--- src/rtl/clk_div_ctrl.sv ---
// rtl/clk_div_ctrl.sv - 50% duty clock divider with glitch-free ratio change at period boundaries
module clk_div_ctrl #(
   parameter int W       = 8,
   parameter int DEF_DIV = 4
) (
   input  logic         clk,
   input  logic         rst,
   input  logic         en,
   input  logic         req_valid,
   input  logic [W-1:0] req_div,
   output logic         req_ready,
   output logic         clk_out,
   output logic [W-1:0] div_active,
   output logic         busy,
   output logic         period_done,
   output logic         err
);

   typedef enum logic [1:0] {IDLE, RUN, STOP} state_t;

   localparam logic [W-1:0] DEF = W'(DEF_DIV);

   state_t       state, state_nxt;
   logic [W-1:0] c, c_nxt, pending, half_m1;
   logic         clk_nxt, fall, apply, xfer, req_ok;

   assign half_m1   = (div_active >> 1) - 1'b1;
   assign req_ready = ~busy;
   assign xfer      = req_valid & req_ready;
   assign req_ok    = ~req_div[0] & (req_div != '0);
   // A pending ratio lands only where it cannot shorten a phase: on the falling edge or while idle.
   assign apply     = busy & ((state == IDLE) | fall);

   always_comb begin
      state_nxt = state;
      c_nxt     = c;
      clk_nxt   = clk_out;
      fall      = 1'b0;
      case (state)
         IDLE: begin
            c_nxt   = '0;
            clk_nxt = 1'b0;
            if (en) state_nxt = RUN;
         end
         RUN, STOP: begin
            if (state == RUN && !en && !clk_out) begin
               state_nxt = IDLE;
               c_nxt     = '0;
            end else begin
               if (c == half_m1) begin
                  c_nxt   = '0;
                  clk_nxt = ~clk_out;
                  fall    = clk_out;
               end else begin
                  c_nxt = c + 1'b1;
               end
               // Only reachable with clk_out high when en is low: finish the high phase first.
               if (!en) state_nxt = fall ? IDLE : STOP;
               else     state_nxt = RUN;
            end
         end
         default: begin
            state_nxt = IDLE;
            c_nxt     = '0;
            clk_nxt   = 1'b0;
         end
      endcase
   end

   always_ff @(posedge clk or negedge rst) begin
      if (!rst) begin
         state       <= IDLE;
         c           <= '0;
         clk_out     <= 1'b0;
         div_active  <= DEF;
         pending     <= DEF;
         busy        <= 1'b0;
         period_done <= 1'b0;
         err         <= 1'b0;
      end else begin
         state       <= state_nxt;
         c           <= c_nxt;
         clk_out     <= clk_nxt;
         period_done <= fall;
         err         <= xfer & ~req_ok;
         if (apply) begin
            div_active <= pending;
            busy       <= 1'b0;
         end else if (xfer && req_ok) begin
            pending <= req_div;
            busy    <= 1'b1;
         end
      end
   end

endmodule

--- config.mk ---
export PLATFORM = asap7
export DESIGN_NAME = clk_div_ctrl
export DESIGN_NICKNAME = d
export VERILOG_FILES = /design/src/rtl/clk_div_ctrl.sv
export SDC_FILE = /design/constraint.sdc
export NUM_CORES = 1
export LEC_CHECK = 0
export ABC_AREA = 1
export CAP_MARGIN = 40
export CORE_ASPECT_RATIO = 0.6
export CORE_MARGIN = 2.5
export CORE_UTILIZATION = 31
export CORNER = TC
export CTS_CLUSTER_SIZE = 8
export DETAILED_ROUTE_END_ITERATION = 6
export DONT_BUFFER_PORTS = 1
export HOLD_SLACK_MARGIN = 10.0
export SLEW_MARGIN = 20
export SYNTH_ARGS = -nofsm -noshare
export SYNTH_HDL_FRONTEND = slang
export SYNTH_SLANG_ARGS = --single-unit
--- constraint.sdc ---
# times in ps, capacitances in fF
create_clock -name clk -period 680 [get_ports clk]
set_input_delay 102 -clock clk [delete_from_list [all_inputs] [get_ports clk]]
set_output_delay 102 -clock clk [all_outputs]
set_load 1 [all_outputs]
==> results.yml, run 1 <==
outcome:
  outcome: "complete, no violations"
worst_setup_path:
  rr_endpoint: "div_active[7]"
  critPathCaptureType: "flip-flop"
  worst_path_max_delay_cell: "DFFASRHQNx1"
  crit_arrival_ps: 431
  crit_fanout: 9
  cp_data_required_time_ps: 717
  cp-start-kind: "flip-flop"
  reg2reg_from: "div_active[2]"
  slowest_delay_ps: 94
  path_class: "reg2reg"
  path_cells: "NAND2x2, NOR2x2, AOI21x1, NOR2x2, XOR2x2, NAND2x2, NOR3x1, AOI21x1, OAI21x1, NAND2x2"
  crit_top_cell: "NAND2x2"
  r2r_cells: 10
  reg2reg_slack_ps: 287
cells_and_area:
  fin_cells: 307
  syn_to_final_growth_pct: 9.82
  layout_commonest_cell: "INVx1"
  final_cell_mix: "INVx1, DFFASRHQNx1, TIEHIx1"
  fin_nets: 264
  antennaDiodeCount: 0
  postLayoutCoreUtil_pct: 36.4
  nFillCells: 441
  drive_gt1_share_pct: 19.0
synthesis:
  ys_async_sr_fraction_pct: 100
  yosysSeqAreaShare_pct: 36.6
  yosysWarnings: 1
  syn-instance-count: 224
  ys_ff_latch: 30
  ys.flop_type: "DFFASRHQNx1"
  synth_cell_types: 26
  avgSynthCellArea_um2: 0.139
  syn_area_um2: 31.0
sta:
  setup_viol: 0
  finalSetupTns_ps: 0
  fmax_mhz: 2540
  rsz0062_at_grt: "false"
  skew_ps: 3.23
  worst_slew_pin_slew_ps: 145
  fin_crit_sh_pct: 57.8
  worst_slack_ps: 287
  period_minus_slack_ps: 393
  hold_viol: 0
  relSlewSlack_pct: 54.7
  drv_slew: 0
route:
  drt_iter0_drc: 52
  num_vias: 1858
  wl_per_cell_um: 1.93
  via_per_inst: 6.05
  ant_nets: 0
  drtPass1Iterations: 2
  drt-total-wl_um: 594
  drc: 0
grt:
  overflow: 0
  grt.m2_usage_pct: 8.15
  grt_use_m4_pct: 2.25
  use_m3_pct: 4.51
  grt_pass1_wl_um: 930
  grt_max_degree: 31
  grt_use_total_pct: 3.29
  first_global_vias: 1700
  top_usage_layer: "M2"
power_and_ir_drop:
  power_leakage_nw: 19.9
  power_density_nw_per_um2: 9190
  p_total_w: 0.000313
  vdd_drop_max_mv: 1.66
floorplan:
  fp.dieH_um: 12.8
  die_width_um: 17.9
  initial_utilization_pct: 33.1
  rows: 27
  die_area_um2: 228
  core_um2: 93.7
  pin_count: 25
clocking:
  insertion_delay_ps: 55
  cts_sinks: 30
  cts_setup_buffers: 0
  cts_resized: 0
  cts_max_level: 2
  holdBufCountCts: 0
  cts_buffer_depth: 2
  numCtsBuffers: 5
  clockRootBuffer: "BUFx4"
  clk_pin_slew_ps: 22
  cts_tree: "built"
placed_design:
  place_congestion: 0.508
  pre_cts_ws_ps: 284
  dp_hpwl_um: 484
  io_buffers: 0
  dp_cells: 299
flow_run:
  drv_cap: 0
min_path:
  hp-class: "in2async"
==> how the worst max path moves through the flow <==
stage | start | end | slack [ps] | depth (start not counted)
floorplan | div_active[1] | div_active[0] | 343 | 11
global placement | div_active[2] | div_active[2] | 291 | 10
detailed placement | div_active[2] | div_active[7] | 284 | 10
CTS | div_active[2] | div_active[7] | 286 | 10
global route | div_active[2] | div_active[7] | 271 | 10
finish | div_active[2] | div_active[7] | 287 | 10
==> per-layer routing <==
layer | routed length [um] | vias up
M2 | 269 | 1022
M6 | 0 | 0
M3 | 209 | 87
M5 | 38 | 0
M7 | 0 | -
M1 | - | 724
M4 | 77 | 25
==> power by group <==
part | switching [W] | internal, W | total (W)
Combinational | 0.000104 | 0.0000718 | 0.000176
Clock | 0.0000201 | 0.0000250 | 0.0000451
Sequential | 0.0000271 | 0.0000651 | 0.0000923
==> sequential cells by signal, indices dropped and copies added, names as in the netlist <==
name	cells
state	2
err	1
c	8
busy	1
pending	8
clk_out	1
period_done	1
div_active	8
==> critical path, delay by kind of cell (launching register included) <==
family | cells | cell delay [ps]
AOI/OAI and AO/OA | 3 | 101
xor gates and xnor gates | 1 | 34
and+or+nand+nor | 6 | 141
DFF | 1 | 94
==> Yosys cell counts (4+ instances only) <==
cell type    count  area share (%)
AO21x1          10             2.8
XNOR2x2          4             2.1
INVx1           35             4.9
NAND2x1         14             3.9
NAND3x1         13             6.7
AND2x2           5             1.4
NOR2x1          29             8.2
AND3x1           9             2.5
OAI21x1         14             5.3
NAND2x2         12             5.6
AOI21x1          7             2.6
XOR2x2           8             4.1
NOR3x1          11             5.7
DFFASRHQNx1     30              37
==> cells by family (layout without fill, tap and decap cells) <==
group                  Yosys count  in the layout  share of synthesized area (%)
AND/OR/NAND/NOR                100            100                           36.9
buffers and inverters           46             46                           8.03
AO/OA/AOI/OAI                   35             35                           12.1
flip-flops                      30             30                           36.6
XOR/XNOR                        12             12                           6.20
other                            1             30                          0.141
==> cell type report <==
| class | instances | area (um2) | area share [%] |
|---|---|---|---|
| sequential | 30 | 11.4 | 33.4 |
| tap | 54 | 1.57 | 4.62 |
| multi-input combinational | 147 | 17.1 | 50.3 |
| inverter | 38 | 1.72 | 5.05 |
| tie | 30 | 1.31 | 3.85 |
| clock inverter | 1 | 0.0875 | 0.257 |
| clock buffer | 7 | 0.889 | 2.61 |
==> per-stage QoR <==
stage | hold slack (ps) | area [um2]
6_report | 20.5 | 34.1
3_3_place_gp | 59.9 | 33.1
4_1_cts | 19.4 | 34.1
5_1_grt | 17.3 | 34.1
3_5_place_dp | 59.5 | 33.1
2_1_floorplan | 57.3 | 32.3
Power figures use the tool's default switching activity.
==> run 2, diff against run 1 <==
==> constraint.sdc (replaced) <==
# times in ps, capacitances in fF
create_clock -name clk -period 320 [get_ports clk]
set_input_delay 48 -clock clk [delete_from_list [all_inputs] [get_ports clk]]
set_output_delay 48 -clock clk [all_outputs]
set_load 1 [all_outputs]
==> results.yml, run 2 (synthesis results as in run 1) <==
cells_and_area:
  fin_nets: 319
  fin_area_um2: 39.2
  top_regs: "c: 8 flops, div_active: 8 flops, pending: 8 flops"
  antennaDiodeCount: 0
  syn_to_final_growth_pct: 26.4
  seq_area_um2: 11.4
  drive_gt1_share_pct: 34.1
  multi_input_area_um2: 17.2
  final_cell_mix: "BUFx3, INVx1, DFFASRHQNx1, TIEHIx1, NOR2x1"
  layout_commonest_cell: "BUFx3"
  nFillCells: 463
route:
  drc: 0
  drtPass1Iterations: 4
  wl_per_cell_um: 1.73
  ant_nets: 0
  via_per_inst: 5.65
  drt-total-wl_um: 628
  drt_iter0_drc: 23
  num_vias: 2045
placed_design:
  placed_cell_area_um2: 36.6
  io_buffers: 0
  place_congestion: 0.513
  dp_hpwl_um: 512
min_path:
  hp-class: "in2async"
sta:
  period_minus_slack_ps: 335
  skew_ps: 3.26
  fin_crit_sh_pct: 105
  drv_slew: 0
  relSlewSlack_pct: 55.2
  hold_viol: 0
  rsz0062_at_grt: "true"
  worst_slack_ps: -15.1
  setup_viol: 10
  worst_slew_pin_slew_ps: 143
  fmax_mhz: 2980
worst_setup_path:
  crit_fanout: 5
  critPathCaptureType: "flip-flop"
  path_class: "reg2reg"
  cp_data_required_time_ps: 356
  cp-start-kind: "flip-flop"
  crit_arrival_ps: 371
floorplan:
  die_width_um: 17.9
  initial_utilization_pct: 33.1
  pin_count: 25
  rows: 27
  fp.dieH_um: 12.8
  core_um2: 93.7
  die_area_um2: 228
outcome:
  violations: "negative setup slack"
  outcome: "finished with violations"
clocking:
  cts_sinks: 30
  cts_buffer_depth: 2
  numCtsBuffers: 5
  clk_pin_slew_ps: 20
  cts_tree: "built"
  cts_max_level: 2
  insertion_delay_ps: 54
  clockRootBuffer: "BUFx4"
power_and_ir_drop:
  power_density_nw_per_um2: 20000
  sw_frac_of_total_pct: 44.0
  power_leakage_nw: 27.3
  p_switching_w: 0.000345
  vdd_drop_max_mv: 4.21
  p_total_w: 0.000784
  pwr-share-clk_pct: 11.9
  p_int_w: 0.000439
  power_frac_comb_pct: 66.8
  seq_power_share_pct: 21.4
flow_run:
  drv_cap: 0
grt:
  grt_pass1_wl_um: 998
  grt_max_degree: 31
  overflow: 0
  grt_use_total_pct: 3.45
  first_global_vias: 1896
run 2: worst max-delay path: stages (launching register included):
cell and delay, ps:
DFFASRHQNx1 67, BUFx3 28, AND2x4 22, BUFx6f 17, AOI21x1 16, INVx1 13
AOI21x1 14, NOR2x1 16, NAND3x1 23, NOR3x1 20, AOI21x1 24, BUFx6f 25
OAI21x1 14, NAND2x2 14
run 2: metal layers:
layer / global-route usage (%) / wire length [um] / part of all wire [%] / vias up
M7: 0 / 0 / 0 / -
M6: 0 / 0 / 0 / 0
M5: 1.08 / 27 / 4.3 / 0
M4: 1.90 / 69 / 11 / 24
M3: 5.32 / 244 / 39 / 88
M2: 8.69 / 287 / 46 / 1099
M1: - / - / - / 834
run 2: power by group through the flow:
stage / Sequential [W] / Combinational [W] / Clock [W]
final: 0.000167 / 0.000523 / 0.0000929
after global routing: 0.000170 / 0.000552 / 0.0000988
after CTS: 0.000168 / 0.000518 / 0.0000947
after detailed placement: 0.000174 / 0.000497 / 0
after global placement: 0.000173 / 0.000496 / 0
after floorplan: 0.000168 / 0.000384 / 0
run 2: worst paths after layout:
check	slack (ps)	end	depth (start not counted)	start
worst max-delay path	-15	div_active[0]	13	div_active[1]
worst min-delay path	13	c[0]	1	rst
worst max register to register	-15	div_active[0]	13	div_active[1]
worst min register to register	59	pending[0]	1	pending[0]
max in group asynchronous	239	pending[2]	1	rst
min in group clk	13	pending[4]	2	req_div[4]
run 2: what timing repair did:
item                                    in CTS  in global routing
hold buffers                                12                  0
gates resized for setup                      2                  2
pin swaps                                   17                 20
endpoints found under the setup margin      19                 19
cloned                                       1                  0
endpoints found under the hold margin       40                  0
setup buffers                                4                  2
run 2: stage by stage:
stage | util, % | std cells | worst slack (ps) | TNS [ps] | hold WS (ps)
floorplan | - | 253 | -17.2 | -149 | 21.3
global placement | 39.1 | 335 | -20.2 | -211 | 28.4
detailed placement | 39.1 | 335 | -26.0 | -305 | 28.3
CTS | 41.6 | 360 | -16.2 | -133 | 11.9
global route | 41.9 | 362 | -27.2 | -289 | 10.0
finish | 41.9 | 362 | -15.1 | -128 | 12.8
run 2: final cells by class:
type | count | share of cell area, %
tie cells | 30 | 3.34
inverters | 38 | 4.38
clock buffers | 8 | 2.45
multi-input cells | 147 | 44.0
flip-flops and latches | 30 | 29.0
repair buffers | 55 | 12.9
well taps | 54 | 4.01
==> run 3, diff against run 2 <==
--- a/config.mk
+++ b/config.mk
@@ -11,10 +11,12 @@
 export CORE_MARGIN = 2.5
 export CORE_UTILIZATION = 31
 export CORNER = TC
+export CTS_BUF_LIST = BUFx2_ASAP7_75t_R
 export CTS_CLUSTER_SIZE = 8
 export DETAILED_ROUTE_END_ITERATION = 6
 export DONT_BUFFER_PORTS = 1
 export HOLD_SLACK_MARGIN = 10.0
+export REMOVE_ABC_BUFFERS = 1
 export SLEW_MARGIN = 20
 export SYNTH_ARGS = -nofsm -noshare
 export SYNTH_HDL_FRONTEND = slang
==> results.yml, run 3 (synthesis results as in run 1) <==
floorplan:
  die_area_um2: 228
  core_um2: 93.7
  rows: 27
  initial_utilization_pct: 33.1
  pin_count: 25
  fp.dieH_um: 12.8
  die_width_um: 17.9
outcome:
  outcome: "finished with violations"
  violations: "negative setup slack"
sta:
  finalSetupTns_ps: -153
  drv_slew: 0
  hold_viol: 0
  rsz0062_at_grt: "true"
  setup_viol: 9
  fmax_mhz: 2950
  worst_slack_ps: -19.5
  worst_slew_pin_slew_ps: 149
  skew_ps: 5.40
  relSlewSlack_pct: 53.3
  hold_slack_ps: 11.0
  period_minus_slack_ps: 340
  fin_crit_sh_pct: 106
power_and_ir_drop:
  pwr-share-clk_pct: 8.0
  p_switching_w: 0.000356
  power_leakage_nw: 27.4
  power_frac_comb_pct: 69.6
  vdd_drop_max_mv: 4.22
  sw_frac_of_total_pct: 46.4
  power_density_nw_per_um2: 19400
  p_int_w: 0.000411
  seq_power_share_pct: 22.5
  p_total_w: 0.000767
cells_and_area:
  final_cell_mix: "BUFx3, INVx1, DFFASRHQNx1, TIEHIx1, NOR2x1"
  fin_cells: 370
  fin_nets: 327
  postLayoutCoreUtil_pct: 42.2
  top_regs: "c: 8 flops, div_active: 8 flops, pending: 8 flops"
  antennaDiodeCount: 0
  drive_gt1_share_pct: 35.8
  nFillCells: 490
  syn_to_final_growth_pct: 27.3
  layout_commonest_cell: "BUFx3"
route:
  drt-total-wl_um: 662
  num_vias: 2165
  ant_nets: 0
  drt_iter0_drc: 31
  via_per_inst: 5.85
  drtPass1Iterations: 3
  wl_per_cell_um: 1.79
  drc: 0
worst_setup_path:
  crit_arrival_ps: 374
  reg2reg_slack_ps: -20
  r2r_cells: 12
  cp_data_required_time_ps: 354
  path_cells: "BUFx6f, NAND2x2, NOR2x2, AO21x1, NAND2x1, INVx1, NAND3x1, NOR3x1, AOI21x1, BUFx6f, OAI21x1, NAND2x2"
  critPathCaptureType: "flip-flop"
  crit_fanout: 6
  slowest_delay_ps: 69
  critPathLaunch: "div_active[2]"
  cp-start-kind: "flip-flop"
  rr_endpoint: "div_active[3]"
  reg2reg_from: "div_active[2]"
  path_class: "reg2reg"
  worst_path_max_delay_cell: "DFFASRHQNx1"
min_path:
  hp-class: "in2async"
grt:
  grt_max_degree: 31
  grt_use_total_pct: 3.63
  first_global_vias: 1942
  overflow: 0
  grt_pass1_wl_um: 1050
clocking:
  insertion_delay_ps: 52
  cts_tree: "built"
  clk_pin_slew_ps: 32
  cts_max_level: 2
  cts_sinks: 30
  clockRootBuffer: "BUFx2"
  cts_buffer_depth: 2
  numCtsBuffers: 5
placed_design:
  place_congestion: 0.540
  dp_cells: 337
  dp_hpwl_um: 544
  io_buffers: 0
flow_run:
  drv_cap: 0
==> run 3: changes by cell type in the layout (fill, tap and decap cells not counted) <==
cell    change
BUFx10      -1
BUFx2      +11
BUFx4       -5
BUFx6f      +1
BUFx8       -1
INVx2       +2
INVx3       -1
INVx4       +2
==> run 3: power groups by stage <==
| stage | Combinational, W | Sequential, W | Clock [W] |
|---|---|---|---|
| after floorplan | 0.000342 | 0.000191 | 0 |
| after global placement | 0.000502 | 0.000176 | 0 |
| after detailed placement | 0.000505 | 0.000176 | 0 |
| after CTS | 0.000530 | 0.000172 | 0.0000624 |
| after global routing | 0.000559 | 0.000175 | 0.0000661 |
| final | 0.000533 | 0.000172 | 0.0000612 |
==> run 3: worst max-delay path by stage <==
stage | cells after the start | to | slack (ps)
3_3_place_gp | 12 | div_active[3] | -14
4_1_cts | 13 | div_active[3] | -19
2_1_floorplan | 10 | div_active[0] | -44
5_1_grt | 12 | div_active[3] | -31
6_report | 12 | div_active[3] | -20
3_5_place_dp | 12 | div_active[3] | -17
==> run 3: area by class of cell <==
class / count / area (um2) / share of cell area [%]
inverter: 38 / 1.74 / 4.39
timing repair buffer: 63 / 5.70 / 14.4
clock inverter: 3 / 0.204 / 0.517
clock buffer: 5 / 0.365 / 0.923
tap: 54 / 1.57 / 3.99
sequential: 30 / 11.4 / 28.8
multi-input combinational: 147 / 17.2 / 43.7
tie: 30 / 1.31 / 3.32
==> run 3: through the flow <==
stage	area [um2]	setup slack, ps
global placement	36.8	-13.7
global route	39.5	-30.7
floorplan	31.5	-43.7
detailed placement	36.8	-16.8
finish	39.5	-19.5
CTS	38.9	-19.0
==> run 3: repair_timing <==
item,CTS,global route
endpoints found under the setup margin,18,20
setup buffers,3,3
resized for setup,4,2
pin swaps,22,13
hold endpoints to repair,41,5
hold buffers,14,5
cloned,1,0
==> run 3: worst max-delay path: cells and delay by family (launching register included) <==
kind | cells | cell delay (ps)
AND/OR/NAND/NOR | 6 | 113
flip-flops | 1 | 69
buffers and inverters | 3 | 67
AO/OA/AOI/OAI | 3 | 69
==> run 3: layer usage <==
layer,GRT usage (%),wire [um],up-vias
M1,-,-,850
M2,8.97,296,1192
M3,5.67,259,106
M4,1.81,70,17
M5,1.42,36,0
M6,0,0,0
M7,0,0,-
